--- config.mk ---
export PLATFORM = asap7
export DESIGN_NAME = la_stream_ftdi_flat
export DESIGN_NICKNAME = d
export VERILOG_FILES = /design/src/rtl/la_stream_ftdi_pkg.sv /design/src/rtl/la_stream_ftdi_if.sv /design/src/rtl/la_stream_ftdi_tx.sv /design/src/rtl/la_stream_ftdi.sv /design/src/flat_wrapper.sv
export SDC_FILE = /design/constraint.sdc
export NUM_CORES = 1
export LEC_CHECK = 0
export BUFFER_PORTS_ARGS = -buffer_cell BUFx2_ASAP7_75t_R
export CAP_MARGIN = 15
export CORE_UTILIZATION = 30
export CORNER = WC
export DETAILED_ROUTE_END_ITERATION = 8
export SETUP_SLACK_MARGIN = 40.0
export SYNTH_ARGS = -nofsm -noshare
export SYNTH_HDL_FRONTEND = slang
export SYNTH_SLANG_ARGS = --single-unit
--- constraint.sdc ---
# times in ps, capacitances in fF
create_clock -name clk -period 610 [get_ports clk]
set_clock_uncertainty 10 [all_clocks]
set_input_delay 91.5 -clock clk [delete_from_list [all_inputs] [get_ports clk]]
set_output_delay 91.5 -clock clk [all_outputs]
set_load 3 [all_outputs]
--- src/rtl/la_stream_ftdi_pkg.sv ---
// Shared types and FTDI fast-serial frame constants for the logic-analyser streamer.
package la_pkg;

    typedef enum logic [1:0] {
        IDLE,
        ARMED,
        CAPTURE
    } la_state_t;

    localparam int       FRAME_BITS = 10;
    localparam int       IDLE_BITS  = 1;
    localparam logic     START_BIT  = 1'b0;

    // Masked equality; channels outside the mask never block the trigger.
    function automatic logic trig_hit(input logic [31:0] sample,
                                      input logic [31:0] mask,
                                      input logic [31:0] value);
        return ((sample ^ value) & mask) == 32'd0;
    endfunction

endpackage

--- src/rtl/la_stream_ftdi_if.sv ---
// FTDI synchronous fast-serial link: data out, forwarded clock, clear-to-send in.
interface la_stream_ftdi_if;

    logic fsdi;
    logic fsclk;
    logic fscts;

    modport master (output fsdi, output fsclk, input fscts);
    modport slave  (input fsdi, input fsclk, output fscts);

endinterface

--- src/rtl/la_stream_ftdi_tx.sv ---
// FTDI fast-serial byte transmitter: start bit, 8 data bits LSB first, destination bit, idle gap.
module ftdi_fs_tx
    import la_pkg::*;
(
    input  logic       clk,
    input  logic       rst_n,
    input  logic [7:0] tx_data,
    input  logic       tx_valid,
    output logic       tx_ready,
    input  logic       dest_b,
    input  logic       fscts,
    output logic       fsdi
);

    localparam int                CNT_W    = $clog2(FRAME_BITS + IDLE_BITS + 1);
    localparam logic [CNT_W-1:0]  DATA_END = CNT_W'(FRAME_BITS);
    localparam logic [CNT_W-1:0]  LAST_BIT = CNT_W'(FRAME_BITS + IDLE_BITS - 1);

    logic                   busy;
    logic [CNT_W-1:0]       bit_cnt;
    logic [FRAME_BITS-2:0]  shift_q;

    // CTS is only looked at between frames; a started frame always runs to completion.
    assign tx_ready = !busy && fscts;

    always_ff @(posedge clk or negedge rst_n) begin
        if (!rst_n) begin
            busy    <= 1'b0;
            bit_cnt <= '0;
            fsdi    <= 1'b1;
        end else if (!busy) begin
            if (tx_valid && fscts) begin
                fsdi    <= START_BIT;
                busy    <= 1'b1;
                bit_cnt <= CNT_W'(1);
            end
        end else begin
            fsdi    <= (bit_cnt < DATA_END) ? shift_q[0] : 1'b1;
            bit_cnt <= bit_cnt + 1'b1;
            if (bit_cnt == LAST_BIT) begin
                busy <= 1'b0;
            end
        end
    end

    always_ff @(posedge clk) begin
        if (!busy && tx_valid && fscts) begin
            shift_q <= {dest_b, tx_data};
        end else if (busy) begin
            shift_q <= shift_q >> 1;
        end
    end

endmodule

--- src/rtl/la_stream_ftdi.sv ---
// Logic-analyser capture engine: synchronise, divide, trigger, buffer, and stream samples over FTDI fast serial.
module la_stream_ftdi
    import la_pkg::*;
#(
    parameter int CHANNELS   = 8,
    parameter int FIFO_DEPTH = 64,
    parameter int DIV_W      = 16
) (
    input  logic                clk,
    input  logic                rst_n,
    la_stream_ftdi_if.master    ftdi,
    input  logic [CHANNELS-1:0] logic_in,
    input  logic                arm,
    input  logic                trig_en,
    input  logic [CHANNELS-1:0] trig_mask,
    input  logic [CHANNELS-1:0] trig_value,
    input  logic [DIV_W-1:0]    div,
    input  logic                dest_b,
    output logic                triggered,
    output logic                overflow
);

    localparam int NB   = CHANNELS / 8;
    localparam int AW   = $clog2(FIFO_DEPTH);
    localparam int BL_W = 3;

    la_state_t              state;
    logic [CHANNELS-1:0]    sync_p0;
    logic [CHANNELS-1:0]    sync_p1;
    logic [DIV_W-1:0]       div_cnt;
    logic                   strobe;
    logic                   hit;
    logic                   wr_req;
    logic                   wr_ok;
    logic                   pop;
    logic                   flush;

    logic [CHANNELS-1:0]    mem [FIFO_DEPTH];
    logic [AW:0]            wr_ptr;
    logic [AW:0]            rd_ptr;
    logic                   full;
    logic                   empty;
    logic [CHANNELS-1:0]    head;

    logic [CHANNELS-1:0]    word_q;
    logic                   word_vld;
    logic [BL_W-1:0]        bytes_left;
    logic [7:0]             tx_data;
    logic                   tx_valid;
    logic                   tx_ready;

    assign ftdi.fsclk = clk;

    // Stage p0/p1: two-flop synchroniser on the asynchronous probes.
    always_ff @(posedge clk) begin
        sync_p0 <= logic_in;
        sync_p1 <= sync_p0;
    end

    always_ff @(posedge clk or negedge rst_n) begin
        if (!rst_n) begin
            div_cnt <= '0;
        end else if (state == IDLE || div_cnt == div) begin
            div_cnt <= '0;
        end else begin
            div_cnt <= div_cnt + 1'b1;
        end
    end

    assign strobe = arm && (state != IDLE) && (div_cnt == div);
    assign hit    = trig_hit(32'(sync_p1), 32'(trig_mask), 32'(trig_value));
    assign wr_req = strobe && ((state == CAPTURE) || (state == ARMED && hit));
    assign flush  = !arm;

    assign empty = (wr_ptr == rd_ptr);
    assign full  = (wr_ptr[AW] != rd_ptr[AW]) && (wr_ptr[AW-1:0] == rd_ptr[AW-1:0]);
    assign head  = mem[rd_ptr[AW-1:0]];

    // A pop in the same cycle frees the slot, so a write into a full FIFO still lands.
    assign pop   = tx_valid && tx_ready && !word_vld;
    assign wr_ok = wr_req && (!full || pop);

    always_ff @(posedge clk or negedge rst_n) begin
        if (!rst_n) begin
            wr_ptr <= '0;
            rd_ptr <= '0;
        end else if (flush) begin
            wr_ptr <= '0;
            rd_ptr <= '0;
        end else begin
            if (wr_ok) wr_ptr <= wr_ptr + 1'b1;
            if (pop)   rd_ptr <= rd_ptr + 1'b1;
        end
    end

    always_ff @(posedge clk) begin
        if (wr_ok) begin
            mem[wr_ptr[AW-1:0]] <= sync_p1;
        end
    end

    // Byte 0 goes straight from the FIFO head; the remaining bytes wait in word_q.
    assign tx_valid = arm && (word_vld || !empty);
    assign tx_data  = word_vld ? word_q[7:0] : head[7:0];

    always_ff @(posedge clk or negedge rst_n) begin
        if (!rst_n) begin
            word_vld   <= 1'b0;
            bytes_left <= '0;
        end else if (flush) begin
            word_vld   <= 1'b0;
        end else if (tx_valid && tx_ready) begin
            if (!word_vld) begin
                word_vld   <= (NB > 1);
                bytes_left <= BL_W'(NB - 1);
            end else begin
                bytes_left <= bytes_left - 1'b1;
                if (bytes_left == BL_W'(1)) begin
                    word_vld <= 1'b0;
                end
            end
        end
    end

    always_ff @(posedge clk) begin
        if (tx_valid && tx_ready) begin
            word_q <= (word_vld ? word_q : head) >> 8;
        end
    end

    always_ff @(posedge clk or negedge rst_n) begin
        if (!rst_n) begin
            state     <= IDLE;
            triggered <= 1'b0;
            overflow  <= 1'b0;
        end else begin
            if (wr_req && full && !pop) begin
                overflow <= 1'b1;
            end
            case (state)
                IDLE: begin
                    if (arm) begin
                        overflow  <= 1'b0;
                        state     <= trig_en ? ARMED : CAPTURE;
                        triggered <= !trig_en;
                    end
                end
                ARMED: begin
                    if (!arm) begin
                        state <= IDLE;
                    end else if (strobe && hit) begin
                        state     <= CAPTURE;
                        triggered <= 1'b1;
                    end
                end
                CAPTURE: begin
                    if (!arm) begin
                        state     <= IDLE;
                        triggered <= 1'b0;
                    end
                end
                default: begin
                    state     <= IDLE;
                    triggered <= 1'b0;
                end
            endcase
        end
    end

    ftdi_fs_tx u_tx (
        .clk      (clk),
        .rst_n    (rst_n),
        .tx_data  (tx_data),
        .tx_valid (tx_valid),
        .tx_ready (tx_ready),
        .dest_b   (dest_b),
        .fscts    (ftdi.fscts),
        .fsdi     (ftdi.fsdi)
    );

endmodule

--- src/flat_wrapper.sv ---
// flat-port wrapper written by rule: the top's interface ports become plain ports
module la_stream_ftdi_flat import la_pkg::*;
#(
    parameter int CHANNELS   = 8,
    parameter int FIFO_DEPTH = 64,
    parameter int DIV_W      = 16
)
  (clk, rst_n, logic_in, arm, trig_en, trig_mask, trig_value, div, dest_b, triggered, overflow, ftdi_fsdi, ftdi_fsclk, ftdi_fscts);
  la_stream_ftdi_if ftdi_i ();
  input  logic clk;
  input  logic rst_n;
  input  logic [CHANNELS-1:0] logic_in;
  input  logic arm;
  input  logic trig_en;
  input  logic [CHANNELS-1:0] trig_mask;
  input  logic [CHANNELS-1:0] trig_value;
  input  logic [DIV_W-1:0] div;
  input  logic dest_b;
  output logic triggered;
  output logic overflow;
  output wire logic [$bits(ftdi_i.fsdi)-1:0] ftdi_fsdi;
  output wire logic [$bits(ftdi_i.fsclk)-1:0] ftdi_fsclk;
  input wire logic [$bits(ftdi_i.fscts)-1:0] ftdi_fscts;
  assign ftdi_fsdi = ftdi_i.fsdi;
  assign ftdi_fsclk = ftdi_i.fsclk;
  assign ftdi_i.fscts = ftdi_fscts;
  la_stream_ftdi #(.CHANNELS(CHANNELS), .FIFO_DEPTH(FIFO_DEPTH), .DIV_W(DIV_W)) u_core (.clk(clk), .rst_n(rst_n), .ftdi(ftdi_i), .logic_in(logic_in), .arm(arm), .trig_en(trig_en), .trig_mask(trig_mask), .trig_value(trig_value), .div(div), .dest_b(dest_b), .triggered(triggered), .overflow(overflow));
endmodule
Word level (Yosys, flattened, before mapping)
Memories as Yosys holds them, arrays and structs flattened. Cells that the tools add are included.

Register bits after elaboration: 69. RAM bits: 512. Input port bits: 46. Output and inout port bits: 4. Memories: 1.

Add/sub/neg operators: 5. Order comparisons: 1. Equality and inequality tests: 16. Muxes and demuxes: 37. Bitwise gates (word level): 2. Reduce and logical (&&, ||, !) cells: 34.

Memory list: u_core.mem (depth 64, width 8, rd ports 1, clocked after memory_dff 0, wr ports 1, line la_stream_ftdi.sv:38) `logic [CHANNELS-1:0] mem [FIFO_DEPTH];`.

Operators with widths (count): $and 32x8->32 (1); $logic_not 32->1 (1); $mux 7 (4); $mux 1 (19); $mux 9 (2); $add 16x1->16 const B (1); $eq 16x16->1 (1); $logic_and 1x1->1 (16); $mux 16 (1); $add 7x1->7 const B (2); $mux 2 (5); $mux 4 (2); $mux 8 (1); $ne 2x2->1 const B (4); $xor 8x8->8 (1); $eq 7x7->1 (1); $eq 6x6->1 (1); $logic_not 1->1 (6); $ne 2x1->1 const B (3); $pmux 2 s3 (1); $reduce_bool 2->1 (3); $add 4x1->4 const B (1); $eq 4x4->1 const B (1); $logic_or 1x1->1 (4); other kinds (13) (13).

Longest topological paths before layout
Word-level depth: 11. Mapped depth: 10. Depth with buffers taken out: 7.

Cells and area by module
Synthesis repeated with hierarchy kept, for this count alone.

Cells, all modules: 3236. Area, all modules: 439.820 sq um.

Modules (own cells, without submodules): la_stream_ftdi (instances 1, cells an instance 3162, area each 429.104 sq um, seq. area each 168.370 sq um); ftdi_fs_tx (instances 1, cells an instance 74, area each 10.716 sq um, seq. area each 4.899 sq um).

==> impl_metrics.tcl <==
set metrics [dict create \
    run_status "complete, no violations" \
    netSwitchingFraction 0.231 \
    synth_top_area_cell "DFFHQNx1_ASAP7_75t_R" \
    period_needed_ps 609 \
    cp.required_ps 733 \
    post-route-util 0.332 \
    crit-reg2reg-capture "u_core.u_tx.shift_q[1]" \
    vias_per_cell 8.38 \
    finish.net_count 3305 \
    wl_cell_um 3.05 \
    category_of_the_worst_setup_path_capture_point "flip-flop" \
    avgSynthCellArea_um2 0.138 \
    hp-class "in2reg" \
    boundaryPins 50 \
    placement.setup.worst_slack_ps -10.3 \
    drive_gt1_frac 0.405 \
    max_freq_mhz 1640 \
    antennaDiodeCount 0 \
    synth_seq_area_share 0.404 \
    worst_path_largest_cell_delay_ps 103 \
    wl_mm 11.1 \
    initial_drt_markers 716 \
    die_w_um 39.8 \
    pwr_density_cell_mw_per_mm2 3550 \
    peakVddDrop_v 0.00205 \
    ratio_of_final_minimum_period_to_clock_period 0.998 \
    clk_transition_reported_paths_ps 26 \
    global_route_usage_over_all_layers 0.0791 \
    synth_top_flop_cell "DFFHQNx1_ASAP7_75t_R" \
    rows 139 \
    power.leakage_nw 6970 \
    start_point_of_the_critical_path "u_core.rd_ptr[1]" \
    vias 30500 \
    hold_viol_final 0 \
    syn_inst 3114 \
    routability_cong 0.592 \
    cts_tree "built" \
    dieHeight_um 39.8 \
    maxCapViolations 0 \
    clkLatencyLatePin_ps 139 \
    postSynthRegisterBits 581 \
    worstSetupPathType "reg2reg" \
    syn2layout_area_growth_pct 9.53 \
    synthTopCellsByArea "DFFHQNx1_ASAP7_75t_R, AOI21x1_ASAP7_75t_R, OA21x2_ASAP7_75t_R" \
    finalHoldWorstSlack_ps 11.6 \
    report.final.setup_viol 0 \
    worst_setup_path_endpoint "u_core.u_tx.shift_q[1]" \
    timing.max_slew.rel_slack 0.230 \
    synth.cell_area_um2 429 \
    detail_route.first_pass.iterations 4 \
    core_area_mm2 0.00142 \
    tightest_slew_ps 246 \
    htreeDepth 2 \
    reg2regPathDepth 9 \
    post_synth_num_cell_types 38 \
    floorplan.die_area_mm2 0.00159 \
    power_report.internal_total_mw 1.28 \
    layout_setup_ws_ps 1.12 \
    synth_async_sr_flop_share 0.0757 \
    arrival_ps 732 \
    grt_pass1_vias 25700 \
    crit_path_max_fanout 7 \
    grt_first_pass_wirelength_mm 15.7 \
    ys.warnings.count 1 \
    start_kind "flip-flop" \
    timing_max_transition_violations_final 0 \
    reg_power_frac 0.525 \
    totalPowerFinal_mw 1.67 \
    timing.critical_path.slowest_stage_cell "DFFASRHQNx1_ASAP7_75t_R" \
    ff2ff_setup_slack_ps 1 \
    clock_tree.buffer_depth 3 \
    synth_top_area_share 0.365 \
    power.share.combinational 0.050 \
    port_buffers 49 \
    start_util 0.303 \
    clockPowerShare 0.426 \
    r2r_start "u_core.rd_ptr[1]" \
    setup_repair_after_global_routing_missed_its_margin "true" \
    total_switching_power_uw 386 \
    critical_path.cell_chain "BUFx3, BUFx6f, AND2x4, BUFx12f, OA211x2, OR5x1, AO33x2, OR3x1, AO222x2" \
    detailedPlacementHpwl_mm 7.01 \
    tritoncts.num_buffers 36 \
    grt_overflow 0 \
    route.detailed.drc 0 \
    cts.root.buffer_cell "BUFx8_ASAP7_75t_R" \
    grt_max_degree 66 \
    postRouteAntennaNets 0 \
]
[how the worst min path moves through the flow]
stage                   endpoint              start  depth (start not counted)
2_1_floorplan   u_core.u_tx.fsdi              rst_n                          0
3_3_place_gp   u_core.sync_p1[5]  u_core.sync_p0[5]                          1
3_5_place_dp   u_core.sync_p1[5]  u_core.sync_p0[5]                          1
4_1_cts          u_core.state[0]            trig_en                          3
5_1_grt          u_core.state[0]            trig_en                          3
6_report         u_core.state[0]            trig_en                          3
[timing repair]
| action | in CTS | in global routing |
|---|---|---|
| setup endpoints to repair | 513 | 530 |
| pin swaps | 15 | 31 |
| gates cloned | 5 | 33 |
| endpoints found under the hold margin | 31 | 0 |
| setup buffers | 23 | 31 |
| gates resized for setup | 87 | 152 |
| hold buffers | 31 | 0 |
[synth_stat cells, types with 10 or more instances]
cell                     number
AO21x1_ASAP7_75t_R           10
OR3x1_ASAP7_75t_R            35
BUFx12f_ASAP7_75t_R          40
NOR2x1_ASAP7_75t_R           12
BUFx2_ASAP7_75t_R           169
AND2x4_ASAP7_75t_R           57
OR4x1_ASAP7_75t_R            23
NAND2x1_ASAP7_75t_R         349
BUFx6f_ASAP7_75t_R           11
AND2x2_ASAP7_75t_R           40
AND3x1_ASAP7_75t_R           36
DFFHQNx1_ASAP7_75t_R        537
XNOR2x2_ASAP7_75t_R          19
AO33x2_ASAP7_75t_R           21
XOR2x2_ASAP7_75t_R           23
OA21x2_ASAP7_75t_R          512
INVx1_ASAP7_75t_R           280
BUFx3_ASAP7_75t_R            25
AOI21x1_ASAP7_75t_R         517
DFFASRHQNx1_ASAP7_75t_R      44
OR2x2_ASAP7_75t_R            12
AND4x1_ASAP7_75t_R           15
OR5x1_ASAP7_75t_R            45
OA211x2_ASAP7_75t_R         248
[per-stage QoR]
step	area, um2	TNS, ps	instances
finish	470	0	3635
global route	470	-61.4	3635
CTS	456	0	3571
detailed placement	432	-13.3	3446
global placement	432	-20.8	3446
floorplan	431	0	3157
[power groups by stage]
| stage | logic, mW | clock network, mW | registers (mW) |
|---|---|---|---|
| finish | 0.0827 | 0.710 | 0.875 |
| global route | 0.0863 | 0.742 | 0.875 |
| CTS | 0.0819 | 0.716 | 0.876 |
| detailed placement | 0.0786 | 0.00331 | 0.903 |
| global placement | 0.0784 | 0.00331 | 0.903 |
| floorplan | 0.0584 | 0.00331 | 0.904 |
[cell usage in the layout, fill, tap and decap left out, drive strengths merged, types with 4 or more instances in the layout]
cell / instances
OR2: 12
AND3: 36
OA21: 512
XOR2: 23
AND2: 97
DFFASRHQN: 44
AND5: 7
BUF: 366
NAND2: 350
AOI21: 517
OAI21: 4
NOR2: 12
TIEHI: 44
DFFHQN: 537
INV: 288
AO33: 21
AND4: 15
OR5: 45
AO21: 10
XNOR2: 19
OR3: 35
OR4: 23
AOI22: 5
OA211: 248
AO221: 4
[layer usage]
| metal | track usage | wire length, um | vias to the layer above | part of all wire |
|---|---|---|---|---|
| M1 | - | - | 11100 | - |
| M2 | 0.205 | 4580 | 17600 | 0.41 |
| M3 | 0.159 | 5460 | 1654 | 0.49 |
| M4 | 0.0111 | 941 | 108 | 0.085 |
| M5 | 0.00798 | 120 | 0 | 0.011 |
| M6 | 0 | 0 | 0 | 0 |
| M7 | 0 | 0 | - | 0 |
[worst max-delay path, delay by kind of cell (launching register included)]
kind                   cells  cell delay (ps)
and+or+nand+nor            3              175
buffers and inverters      3              102
DFF                        1              103
AOI/OAI and AO/OA          3              202
[registers in the layout, indices dropped and copies added (netlist names), 4 cells and up]
register and count:
u_core.sync_p1 8, u_core.sync_p0 8, u_core.div_cnt 16, u_core.mem 512, u_core.u_tx.bit_cnt 4, u_core.rd_ptr 7
u_core.u_tx.shift_q 9, u_core.wr_ptr 7
[cell families (layout without fill, tap and decap cells)]
kind of cell | after synthesis | in the layout | synth area share
buffers and inverters | 525 | 655 | 0.0905
DFF | 581 | 581 | 0.404
other | 1 | 44 | 0.000102
AOI/OAI and AO/OA | 1330 | 1330 | 0.346
and+or+nand+nor | 635 | 635 | 0.143
xor gates and xnor gates | 42 | 42 | 0.0157
[area by class of cell]
| type | count | area, um2 |
|---|---|---|
| sequential | 581 | 174 |
| multi-input combinational | 2007 | 218 |
| inverter | 280 | 12.4 |
| fill | 6248 | 947 |
| tie | 44 | 1.92 |
| tap | 348 | 10.1 |
| clock buffer | 58 | 14.1 |
| clock inverter | 9 | 1.11 |
| timing repair buffer | 308 | 39.1 |
(Power assumes the default switching activity.)
